===== src/rtl/arb_pkg.sv =====
// Shared types and constants for the two-requester bus arbiter.
package arb_pkg;

  localparam int unsigned DATA_W_DEF = 33;

  typedef enum logic [1:0] {
    IDLE  = 2'd0,
    GNT_A = 2'd1,
    GNT_B = 2'd2
  } arb_state_e;

  typedef enum logic {
    ID_A = 1'b0,
    ID_B = 1'b1
  } req_id_e;

endpackage


===== src/rtl/mux_2a1.sv =====
// 2:1 data steering mux; sel = 0 picks a_i, sel = 1 picks b_i.
module mux_2a1
  import arb_pkg::*;
#(
  parameter int unsigned W = DATA_W_DEF
) (
  input  logic         sel_i,
  input  logic [W-1:0] a_i,
  input  logic [W-1:0] b_i,
  output logic [W-1:0] y_o
);

  always_comb begin
    y_o = sel_i ? b_i : a_i;
  end

endmodule


===== src/rtl/bus_arb_2a1.sv =====
// Round-robin bus arbiter for two requesters with a per-grant burst limit
// that only hands over when the other side is actually waiting.
module bus_arb_2a1
  import arb_pkg::*;
#(
  parameter int unsigned DATA_W    = DATA_W_DEF,
  parameter int unsigned MAX_BURST = 8
) (
  input  logic              clk_i,
  input  logic              rst_n_i,
  input  logic              req_a_i,
  input  logic              req_b_i,
  input  logic [DATA_W-1:0] a_i,
  input  logic [DATA_W-1:0] b_i,
  input  logic              ready_i,
  output logic              gnt_a_o,
  output logic              gnt_b_o,
  output logic              sel_o,
  output logic              valid_o,
  output logic [DATA_W-1:0] sal_o
);

  localparam int unsigned CNT_W = $clog2(MAX_BURST + 1);

  arb_state_e       state_q, state_d;
  logic [CNT_W-1:0] cnt_q, cnt_d;
  req_id_e          last_q, last_d;
  logic             sel_q, sel_d;
  logic             init_q, init_d;
  logic             xfer;
  logic             limit;

  always_ff @(posedge clk_i or negedge rst_n_i) begin
    if (!rst_n_i) begin
      state_q <= IDLE;
      cnt_q   <= '0;
      last_q  <= ID_B;
      sel_q   <= 1'b0;
      init_q  <= 1'b0;
    end else begin
      state_q <= state_d;
      cnt_q   <= cnt_d;
      last_q  <= last_d;
      sel_q   <= sel_d;
      init_q  <= init_d;
    end
  end

  // limit fires on the transfer that completes the MAX_BURST-th word, so the
  // counter itself only ever holds 0..MAX_BURST-1.
  always_comb begin
    xfer  = valid_o & ready_i;
    limit = xfer && (cnt_q == CNT_W'(MAX_BURST - 1));
  end

  always_comb begin
    state_d = state_q;
    cnt_d   = cnt_q;
    last_d  = last_q;
    sel_d   = sel_q;
    init_d  = 1'b1;
    unique case (state_q)
      IDLE: begin
        cnt_d = '0;
        // First edge after reset release only arms the arbiter.
        if (init_q) begin
          if (req_a_i && (!req_b_i || last_q == ID_B)) begin
            state_d = GNT_A;
            sel_d   = 1'b0;
          end else if (req_b_i) begin
            state_d = GNT_B;
            sel_d   = 1'b1;
          end
        end
      end
      GNT_A: begin
        sel_d = 1'b0;
        if (!req_a_i) begin
          state_d = IDLE;
          cnt_d   = '0;
          last_d  = ID_A;
        end else if (limit) begin
          cnt_d = '0;
          if (req_b_i) begin
            state_d = GNT_B;
            sel_d   = 1'b1;
            last_d  = ID_A;
          end
        end else if (xfer) begin
          cnt_d = cnt_q + CNT_W'(1);
        end
      end
      GNT_B: begin
        sel_d = 1'b1;
        if (!req_b_i) begin
          state_d = IDLE;
          cnt_d   = '0;
          last_d  = ID_B;
        end else if (limit) begin
          cnt_d = '0;
          if (req_a_i) begin
            state_d = GNT_A;
            sel_d   = 1'b0;
            last_d  = ID_B;
          end
        end else if (xfer) begin
          cnt_d = cnt_q + CNT_W'(1);
        end
      end
      default: begin
        state_d = IDLE;
        cnt_d   = '0;
      end
    endcase
  end

  always_comb begin
    gnt_a_o = (state_q == GNT_A);
    gnt_b_o = (state_q == GNT_B);
    sel_o   = sel_q;
    valid_o = (gnt_a_o & req_a_i) | (gnt_b_o & req_b_i);
  end

  mux_2a1 #(.W(DATA_W)) u_mux (
    .sel_i (sel_q),
    .a_i   (a_i),
    .b_i   (b_i),
    .y_o   (sal_o)
  );

endmodule

===== config.mk =====
export PLATFORM = ihp-sg13g2
export DESIGN_NAME = bus_arb_2a1
export DESIGN_NICKNAME = d
export VERILOG_FILES = /design/src/rtl/arb_pkg.sv /design/src/rtl/mux_2a1.sv /design/src/rtl/bus_arb_2a1.sv
export SDC_FILE = /design/constraint.sdc
export NUM_CORES = 1
export LEC_CHECK = 0
export BUFFER_PORTS_ARGS = -buffer_cell sg13g2_buf_4
export CORE_UTILIZATION = 39
export DETAILED_ROUTE_END_ITERATION = 12
export GPL_TIMING_DRIVEN = 0
export HOLD_SLACK_MARGIN = 0.12
export PLACE_DENSITY_LB_ADDON = 0.2
export SYNTH_ARGS = -nofsm -noshare
export SYNTH_HDL_FRONTEND = slang
export SYNTH_HIERARCHICAL = 1
export SYNTH_SLANG_ARGS = --single-unit

===== constraint.sdc =====
create_clock -name clk_i -period 1.32 [get_ports clk_i]
set_clock_uncertainty 0.15 [all_clocks]
set_input_delay 0.132 -clock clk_i [delete_from_list [all_inputs] [get_ports clk_i]]
set_output_delay 0.132 -clock clk_i [all_outputs]
set_load 0.02 [all_outputs]

# After elaboration in Yosys (flattened, before gate mapping)
# Cells that the tools add are included.
totals:
  reg_bits: 9
  inputBits: 71
  output_inout_bits: 37
  word_cells: 61
classes:
  n_addsub: 1
  eq_ne: 9
  n_mux: 32
  bitwise_logic: 4
  n_reduce_logical: 10
op_table:
  columns: ["operator", "n"]
  rows:
  - ["33-bit two-way mux", 1]
  - ["2-bit two-way mux", 8]
  - ["4-bit two-way mux", 4]
  - ["1-bit two-way mux", 15]
  - ["3-bit inequality test (second input constant)", 3]
  - ["4-bit case mux with 2 select lines", 1]
  - ["3-bit by 2-bit inequality test with 1-bit output (second input constant)", 2]
  - ["2-bit case mux with 3 select lines", 1]
  - ["5-bit AND reduction", 1]
  - ["4-bit by 1-bit adder with 4-bit output (second input constant)", 1]
  - ["4-bit by 3-bit == test with 1-bit output (second input constant)", 1]
  - ["4-bit AND reduction", 1]
  - ["1-bit AND", 3]
  - ["1-bit case mux with 3 select lines", 1]
  - ["3-bit AND reduction", 1]
  - ["3-bit nonzero test", 1]
  - ["2-bit by 1-bit == test with 1-bit output (second input constant)", 1]
  - ["2-bit == test (second input constant)", 1]
  - ["1-bit logical AND", 2]
  - ["2-bit zero test", 1]
  - ["2-bit inequality test (second input constant)", 1]
  - ["1-bit case mux with 2 select lines", 1]
  - ["2-bit nonzero test", 1]
  - ["1-bit zero test", 1]
  - ["2 further kinds", 2]

# Depth between registers and ports, before layout
# Gate-level depths: netlist of run 1.
logic_depth:
  depth_word: 8
  depth_mapped: 6
  depth_no_buf: 5

# Hierarchy
# Netlist of run 1, hierarchy kept.
modules_own_cells:
  columns: ["module", "n_inst", "cells_each", "area_per_inst_um2", "seq_area_each_um2"]
  rows:
  - ["bus_arb_2a1", 1, 63, 965.1, 440.9]
  - ["mux_2a1", 1, 37, 785.6, 0.0]

# Worst setup path before layout of run 1
# Ideal clock, no wire load.
synth_timing:
  path_type: "reg-to-reg"
  start: "reg state_q[1]"
  end: "reg sel_q (netlist: sel_o)"
  setup_ps: 122
  arrival_time_ps: 840
  t_required_ps: 1048
  slack_ps: 208
  stages_incl_launch_ff: 7
  path_buffers: 1
  period_less_slack_ps: 1112
  path_cell_list: "dfrbpq_1 -> nand3b_1 -> and2_1 -> buf_2 -> inv_1 -> a221oi_1 -> nand3b_1"
synth_via:
  elab_chain_len: 8
  elab_cells_between_ends: 17
  classes_between: "eq/ne: 4; mux: 5; bitwise: 4; reduce/logical: 4"
synth_lines:
  columns: ["element", "line", "text"]
  rows:
  - ["from (decl)", "bus_arb_2a1.sv:25", "arb_state_e state_q, state_d;"]
  - ["from (signal assigned)", "bus_arb_2a1.sv:41", "state_q <= state_d;"]
  - ["2-bit by 1-bit == test with 1-bit output / 2-bit == test (equally long branches)", "bus_arb_2a1.sv:118, bus_arb_2a1.sv:119", null]
  - ["1-bit AND", "bus_arb_2a1.sv:121", "valid_o = (gnt_a_o & req_a_i) | (gnt_b_o & req_b_i);"]
  - ["1-bit bitwise OR (*)", "bus_arb_2a1.sv:121", null]
  - ["via valid_o", "bus_arb_2a1.sv:19", "output logic valid_o,"]
  - ["1-bit AND (*)", "bus_arb_2a1.sv:52", "xfer = valid_o & ready_i;"]
  - ["1-bit logical AND (*)", "bus_arb_2a1.sv:53", "limit = xfer && (cnt_q == CNT_W'(MAX_BURST - 1));"]
  - ["1-bit two-way mux, on equally long branches", "bus_arb_2a1.sv:99, bus_arb_2a1.sv:82", null]
  - ["1-bit two-way mux, on equally long branches", "bus_arb_2a1.sv:95, bus_arb_2a1.sv:78", null]
  - ["1-bit case mux with 3 select lines (*)", "bus_arb_2a1.sv:62", "unique case (state_q)"]
  - ["to (signal assigned)", "bus_arb_2a1.sv:44", "sel_q <= sel_d;"]
  - ["to (decl)", "bus_arb_2a1.sv:28", "logic sel_q, sel_d;"]
# The timed path passes the listed nets; every way through them passes the cells marked *.
# A chain may end at the register's enable or synchronous reset.

# Worst setup path after layout of run 1
layout_timing:
  start: "reg sel_q (netlist: sel_o)"
  end: "out sal_o[10]"
layout_via:
  elab_chain_len: 1
layout_lines:
  columns: ["element", "line", "text"]
  rows:
  - ["33-bit two-way mux", "mux_2a1.sv:14", "y_o = sel_i ? b_i : a_i;"]
  - ["to (decl)", "bus_arb_2a1.sv:20", "output logic [DATA_W-1:0] sal_o"]
# No other way between the ends.

==> results of run 1 <==
-- worst register-to-register path, stage by stage, from the launching register on --
cell and delay [ns]:
dfrbpq_1 0.22, nand4_1 0.16, nor3_2 0.24, mux2_1 0.22, a21o_1 0.11
-- state kept, by name, indices dropped and copies added (netlist names) --
signal	cells
init_q	1
cnt_q	4
last_q	1
sel_o	1
state_q	2
-- repair_timing --
item	in CTS	in global routing
setup endpoints to repair	25	3
hold buffers	4	0
resized for setup	5	4
endpoints found under the hold margin	6	0
-- layout make-up --
| cell class | instances | area (sq um) | share of cell area (%) |
|---|---|---|---|
| buffer | 6 | 197.8 | 5.695 |
| clock buffer | 3 | 27.22 | 0.7837 |
| clock inverter | 1 | 5.443 | 0.1567 |
| inverter | 5 | 29.03 | 0.8359 |
| multi-input combinational | 79 | 1078 | 31.03 |
| sequential | 9 | 442.7 | 12.75 |
| tie | 1 | 7.258 | 0.2090 |
| timing repair buffer | 117 | 1686 | 48.54 |
-- path summary, 6_finish.rpt --
| kind | to | slack, ns |
|---|---|---|
| min in group asynchronous | state_q[1] | 0.35 |
| worst max-delay path | sal_o[10] | 0.05 |
| worst max register to register | last_q | 0.12 |
| max in group asynchronous | cnt_q[1] | 0.37 |
| worst min-delay path | state_q[0] | 0.13 |
| worst min register to register | cnt_q[3] | 0.16 |
-- per-layer routing --
layer	GRT usage [%]	share of wire [%]	wire, microns	up-vias
Metal3	12.98	43	2776	41
Metal1	-	-	-	608
Metal4	0.1406	3.2	206	0
Metal2	22.22	54	3444	518
Metal5	0	0	0	-
-- logic make-up after synthesis --
group,share of synthesized area [%]
xor+xnor,2.487
compound gates,8.904
buf+inv,12.85
simple gates,14.61
other cells,0.4145
mux,35.55
flops,25.18
-- synth_stat cells, drive strengths merged --
| cell | number |
|---|---|
| mux2 | 34 |
| dfrbpq | 9 |
| o21ai | 8 |
| buf | 6 |
| nor2 | 6 |
| inv | 5 |
| a22oi | 4 |
| nand2 | 4 |
| nor2b | 4 |
| or2 | 4 |
| nand3b | 3 |
| a21o | 2 |
| nand4 | 2 |
| xor2 | 2 |
| a221oi | 1 |
| and2 | 1 |
| and3 | 1 |
| nand3 | 1 |
| nor3 | 1 |
| tiehi | 1 |
| xnor2 | 1 |
-- where the power goes --
part / internal, mW / total (mW) / switching [mW]
logic: 1.10 / 1.81 / 0.711
clock network: 0.0477 / 0.116 / 0.0686
registers: 0.458 / 0.500 / 0.0425
total: 1.61 / 2.43 / 0.822
==> metrics, run 1 <==
outcome=finished clean; H-tree levels=1; Worst Hold Launch=req_b_i; slowest stage cell, crit path=dfrbpq_2; P&R area growth vs syn=98.34%; CTS tree=done; 1st-iter DRT viols=between 70 and 80; Die Width=102.0 microns; commonest non-fill, non-tap cells in the layout=110 x buf_4, 31 x mux2_1, 8 x o21ai_1, 8 x dfrbpq_1, 6 x nor2_1; RSZ-0062 raised after global routing=false; top cell type's share of synthesized area=32.13%; Seq/Total Area, Yosys=25.18%; Buffers on Ports=107; reg2reg start=cnt_q[1]; die area=roughly 10000 sq um; Layout Cells excl Fill=221; WHS=0.1314 ns; number of global-route vias before repair=1260; beginning of the critical path=sel_o; Final nets=293; Ant. Diodes=0; #FFs+latches synth=9; Starting Density=approximately two fifths; largest area contributor in the netlist=mux2_1; Slew HR=between 90% and 100%; Peak VDD IR=approximately 7700 uV; CTS Buf Count=3; commonest non-fill, non-tap cell in the layout=buf_4; antenna-violating nets left=0; largest net degree at the start of global routing=9; Register-to-Register Path Depth=4; max-cap viol count=0; setup TNS=0 ns; Power Density=699.0 nW/um^2; Worst-path clk slew=0.06 ns; global-route wire length before repair=9.446 mm; CTS root buf=buf_2; mean area per synthesized cell=17.51 sq um; final setup margin=0.05409 ns; clk sinks=9; CP bufs+invs=4; Critical Path Stages=5; Worst-Margin Slew=0.2493 ns; Row Count=17; DP Worst Slack=0.08578 ns; Post-Place Cells=213; Die Height=102.0 microns; worst hold-check path type=input pin to flop; FILL cells=~170; CP Data Required Time=between 1 and 1.5 ns; Final Core Density=81.00%; IO Pins=108; fin area=3473 sq um; Final setup violation count=0; max-fanout violation count=0; clk buf depth=2; CP most frequent cell=buf_16; placed inst area=approximately 3300 sq um; initial antenna violation count=0; Setup crit end kind=output pin; Hold Fails Final Rpt=0; WL per Instance=29.08 microns; hpwl dp=5.756 mm; # DRC=0; gpl congestion=0.6484; Final Max Slew Viols=0; crit share post-route=95.90%; Post-Route WL=6.427 mm; family with the most delay on the worst path=buffers and inverters; Core Region=4287 sq um; Synthesized Nets=171; via count=1167; routed vias/inst=about 5.3; later-pin clock latency in the skew report=0.17 ns; cells along the critical path=buf_16, buf_16, buf_2, mux2_1, buf_4; share of layout cells above drive strength 1=57.01%; synthesized cell area=~1800 sq um; Post-CTS Setup Inserts=0; maximum clock frequency=between 0.7 and 0.8 GHz; Well Taps=0; CP arrival=between 0.9 and 1 ns; Yosys warning count=4; Synth area leaders=mux2_1 32%, dfrbpq_1 25%, buf_16 10%, o21ai_1 4.1%, mux2_2 3.4%; min Tclk post-route=between 1 and 1.5 ns; CP peak stage delay=0.24 ns; Overall Global Routing Usage=8.512%; Synth cell types=25; leak pwr=94.70 nW; Syn Inst Count=100; CP Class=flop to output pin; hold path cells=4; Initial DRT Pass Iterations=4; post-layout total power=2.427 mW; Critical Path Fanout Max=8; startpoint types=flop; GR Overflow Total=0
(Power assumes the default switching activity.)
==> run 2: changes to the inputs <==
==> constraint.sdc (replaced) <==
create_clock -name clk_i -period 1.32 [get_ports clk_i]
set_clock_uncertainty 0.15 [all_clocks]
set_input_delay 0.198 -clock clk_i [delete_from_list [all_inputs] [get_ports clk_i]]
set_output_delay 0.198 -clock clk_i [all_outputs]
set_load 0.02 [all_outputs]
==> run 2 against run 1 <==
Compared with the run above: register-to-register slack hardly changed; combinational power is 3% higher; highest routed layer unchanged; worst setup slack worse by 0.0023 ns; global-route usage hardly changed; first-iteration DRC count is 27% higher; via count is 1.1% higher; cell area is 0.31% higher.
==> metrics, run 2 (same netlist as run 1, synthesis figures left out) <==
outcome=finished clean; Metal3 usage=12.92%; antenna-violating nets left=0; min Tclk post-route=1.268 ns; Row Count=17; global-route wire length before repair=9.403 mm; H-tree levels=1; Ant. Diodes=0; WL per Instance=between 20 and 30 microns; later-pin clock latency in the skew report=0.17 ns; worst hold-check path type=input pin to flop; placed inst area=3348 sq um; beginning of the critical path=sel_o; WHS=0.1330 ns; register-to-register setup slack=0.11 ns; gr busiest metal=Metal2; Setup crit end kind=output pin; Worst-Margin Slew=0.2471 ns; CP Data Required Time=0.97 ns; Power Density=711.5 nW/um^2; CTS Buf Count=3; Top reg by flops=cnt_q; gpl congestion=0.6484; setup TNS=0 ns; P&R area growth vs syn=98.96%; crit path to=sal_o[10]; clock power share=4.7%; Post-Place Cells=213; die area=10410 sq um; initial antenna violation count=0; Final setup violation count=0; clk sinks=9; Die Height=102.0 microns; Final Max Slew Viols=0; leak pwr=94.52 nW; Seq pwr share=20.1%; GR Overflow Total=0; largest net degree at the start of global routing=9; CP Class=flop to output pin; reg2reg start=cnt_q[0]; CTS tree=done; cells along the critical path=buf_16, buf_16, buf_4, mux2_1, buf_4; capturing point of the worst reg2reg path=last_q; Metal4 usage=less than 1%; IO Pins=roughly 110; Buffers on Ports=107; number of global-route vias before repair=1258; hold path cells=4; share of layout cells above drive strength 1=58.18%; Sw Pwr=829.9 uW; Register-to-Register Path Depth=4; Int Power=1.649 mW; Layout Cells excl Fill=220; Starting Density=40.84%; RSZ-0062 raised after global routing=false; Largest register FFs=4; Peak VDD IR=roughly 7100 uV; CP peak stage delay=between 0.2 and 0.25 ns; Core Region=4287 sq um; Post-Route WL=6.457 mm; fin area=3484 sq um; CTS root buf=buf_2; biggest regs=cnt_q: 4 flops, state_q: 2 flops; via count=between 1000 and 1500; part of the power in combinational logic=75.3%; # DRC=0; Critical Path Fanout Max=8; Overall Global Routing Usage=approximately 8.5%; crit share post-route=96.08%; Sw Share=33.48%; clk buf depth=2; CP arrival=0.92 ns; hpwl dp=~5.8 mm; Final nets=slightly below 300; routed vias/inst=between 5 and 6; Slew HR=90.14%; commonest non-fill, non-tap cells in the layout=109 x buf_4, 31 x mux2_1, 8 x o21ai_1; maximum clock frequency=between 0.7 and 0.8 GHz; Well Taps=0; Worst-path clk slew=around 0.060 ns; GR Util Metal2=22.03%; Initial DRT Pass Iterations=4; slowest stage cell, crit path=dfrbpq_2; Hold Fails Final Rpt=0; startpoint types=flop; max-fanout violation count=0; max-cap viol count=0; commonest non-fill, non-tap cell in the layout=buf_4; Die Width=102.0 microns; 1st-iter DRT viols=98
## run 2: worst min path at each step
stage                  start       end
global route         ready_i  cnt_q[1]
CTS                  ready_i  cnt_q[1]
floorplan           cnt_q[3]  cnt_q[3]
detailed placement  cnt_q[3]  cnt_q[3]
finish               ready_i  cnt_q[1]
global placement    cnt_q[3]  cnt_q[3]
## run 2: through the flow
stage / setup slack (ns) / power [mW] / util (%)
after global placement: 0.09434 / 2.199 / 77.06
after detailed placement: 0.02814 / 2.271 / 78.08
final: 0.05176 / 2.479 / 81.25
after CTS: 0.002705 / 2.435 / 80.62
after global routing: 0.009740 / 2.580 / 81.25
after floorplan: 0.2078 / 1.593 / -
## run 2: what timing repair did
item                                    in CTS  in global routing
pin swaps                                    0                  1
setup buffers                                0                  1
endpoints found under the setup margin      25                 26
endpoints found under the hold margin        3                  0
gates resized for setup                      9                  6
hold buffers                                 3                  0
## run 2: cell type report
class	count	area, sq um
plain buffers	5	188.7
fillers	167	803.8
clock buffers	3	27.22
clock inverters	1	5.443
multi-input cells	79	1080
flip-flops and latches	9	444.5
repair buffers	117	1702
tie cells	1	7.258
inverters	5	29.03
## run 2: layer usage
metal / routed length, microns / part of all wire [%]
Metal2: 3411 / 53
Metal3: 2788 / 43
Metal4: 257 / 4.0
Metal5: 0 / 0
## run 2: power groups by stage
stage | Clock [mW] | Combinational [mW] | Sequential, mW
2_1_floorplan | 0 | 1.08 | 0.512
3_3_place_gp | 0 | 1.69 | 0.513
3_5_place_dp | 0 | 1.77 | 0.503
4_1_cts | 0.118 | 1.82 | 0.499
5_1_grt | 0.125 | 1.95 | 0.503
6_report | 0.116 | 1.87 | 0.498
## run 2: critical path: cells and delay by family, from the launching register on
kind | cells | cell delay [ns]
DFF | 1 | 0.22
buffers and inverters | 4 | 0.36
muxes | 1 | 0.17
==> run 3: changes to the inputs <==
--- a/config.mk
+++ b/config.mk
@@ -6,10 +6,14 @@
 export NUM_CORES = 1
 export LEC_CHECK = 0
 export BUFFER_PORTS_ARGS = -buffer_cell sg13g2_buf_4
-export CORE_UTILIZATION = 39
+export CELL_PAD_IN_SITES_DETAIL_PLACEMENT = 2
+export CELL_PAD_IN_SITES_GLOBAL_PLACEMENT = 2
+export CORE_ASPECT_RATIO = 1.25
+export CORE_UTILIZATION = 21
 export DETAILED_ROUTE_END_ITERATION = 12
 export GPL_TIMING_DRIVEN = 0
 export HOLD_SLACK_MARGIN = 0.12
+export MAX_ROUTING_LAYER = Metal4
 export PLACE_DENSITY_LB_ADDON = 0.2
 export SYNTH_ARGS = -nofsm -noshare
 export SYNTH_HDL_FRONTEND = slang
==> run 3 against run 2 <==
Compared with the run above: register-to-register slack lost 0.03 ns; clock-buffer cell count is the same; cell area grew 1.3%; worst setup slack gained 0.029 ns; via count shrank 3.1%.
==> metrics, run 3 (same netlist as run 1, synthesis figures left out) <==
die area=15990 sq um; Sw Share=33.89%; routed vias/inst=~5.2; area of the multi-input gates=1083 sq um; CP bufs+invs=3; Largest register FFs=4; Final setup violation count=0; Critical Path Fanout Max=8; family with the most delay on the worst path=buffers and inverters; via count=about 1100; largest net degree at the start of global routing=9; Worst-Margin Slew=around 0.26 ns; max-cap viol count=0; post-layout total power=2.594 mW; worst hold-check path type=input pin to flop; share of layout cells above drive strength 1=58.37%; slowest stage cell, crit path=dfrbpq_2; DP Worst Slack=-0.02256 ns; 1st-iter DRT viols=57; CTS Buf Count=3; Layout Cells excl Fill=221; global-route wire length before repair=11.52 mm; commonest non-fill, non-tap cells in the layout=110 x buf_4, 31 x mux2_1, 8 x o21ai_1; commonest non-fill, non-tap cell in the layout=buf_4; WL Metal2=4.517 mm; Hold Fails Final Rpt=0; GR Overflow Total=0; initial antenna violation count=0; min Tclk post-route=1.240 ns; clk sinks=9; WL per Instance=35.86 microns; placed inst area=3348 sq um; Core Region=roughly 8000 sq um; Power Density=between 700 and 800 nW/um^2; Peak VDD IR=5241 uV; biggest regs=cnt_q: 4 flops, state_q: 2 flops; Post-Place Cells=213; register-to-register setup slack=0.08 ns; clk buf depth=2; Sw Pwr=879.0 uW; Final Core Density=44.26%; Top reg by flops=cnt_q; Well Taps=0; Worst-path clk slew=0.04 ns; WL Metal4=20 microns; setup TNS=0 ns; hold path cells=4; gpl congestion=about 0.80; Int Power=1.715 mW; Seq pwr share=19.6%; Slew HR=89.56%; CP arrival=0.89 ns; WHS=0.1326 ns; part of the power in combinational logic=around three quarters; antenna-violating nets left=0; IO Pins=108; P&R area growth vs syn=101.6%; wire length on Metal3=3.386 mm; Sequential Area=444.5 sq um; Starting Density=21.96%; Buffers on Ports=107; CTS tree=done; Post-Route WL=approximately 7.9 mm; CP Class=flop to output pin; later-pin clock latency in the skew report=0.17 ns; fin area=about 3500 sq um; Final Max Slew Viols=0; cells along the critical path=buf_8, nand3b_1, and2_2, inv_2, buf_4; number of global-route vias before repair=1386; startpoint types=flop; Critical Path Stages=5; H-tree levels=1; Setup crit end kind=output pin; outcome=finished clean; Die Width=between 100 and 150 microns; CTS root buf=buf_4; Overall Global Routing Usage=a little under a tenth; maximum clock frequency=between 0.8 and 0.9 GHz; crit share post-route=roughly 94%; # DRC=0; hpwl dp=between 7 and 8 mm; Row Count=26; max-fanout violation count=0; Final nets=293; FILL cells=between 500 and 600; final setup margin=0.08036 ns; CP peak stage delay=0.21 ns; CP Data Required Time=roughly 0.97 ns; Initial DRT Pass Iterations=4; clock power share=under 10%; Die Height=between 100 and 150 microns; Ant. Diodes=0; Register-to-Register Path Depth=4; leak pwr=310.7 nW
-- run 3: path summary, 6_finish.rpt --
check,end,start
setup / recovery,valid_o,state_q[1]
hold / removal,cnt_q[1],ready_i
setup reg to reg,last_q,cnt_q[1]
hold reg to reg,cnt_q[3],cnt_q[3]
max in group asynchronous,cnt_q[2],rst_n_i
min in group asynchronous,state_q[1],rst_n_i
-- run 3: repair_timing --
item / 4_1_cts / 5_1_grt
endpoints found under the setup margin: 27 / 28
setup buffers: 0 / 2
hold buffers: 3 / 0
hold endpoints to repair: 3 / 0
cloned: 0 / 0
gates resized for setup: 11 / 6
pin swaps: 0 / 2
-- run 3: worst register-to-register path, stage by stage, from the launching register on --
cell,delay (ns)
dfrbpq_1,0.22
nand4_1,0.22
nor3_2,0.22
mux2_1,0.21
a21o_1,0.12
-- run 3: routing by layer --
layer / vias up / share of wire (%) / track usage [%]
Metal1: 606 / - / -
Metal2: 533 / 57 / 18.03
Metal3: 4 / 43 / 9.896
Metal4: 0 / 0.25 / 0
Metal5: - / 0 / -
-- run 3: area by class of cell --
class | count | area share (%)
Clock buffer | 3 | 1.234
Multi-Input combinational cell | 79 | 30.69
Clock inverter | 1 | 0.1542
Buffer | 5 | 5.347
Sequential cell | 9 | 12.60
Timing Repair Buffer | 118 | 48.95
Tie cell | 1 | 0.2057
Inverter | 5 | 0.8226
-- run 3: power groups by stage --
| stage | sequential, mW | combinational [mW] | clock (mW) |
|---|---|---|---|
| global route | 0.515 | 2.03 | 0.171 |
| global placement | 0.515 | 1.72 | 0 |
| detailed placement | 0.505 | 1.81 | 0 |
| finish | 0.508 | 1.92 | 0.162 |
| CTS | 0.509 | 1.88 | 0.159 |
| floorplan | 0.512 | 1.08 | 0 |
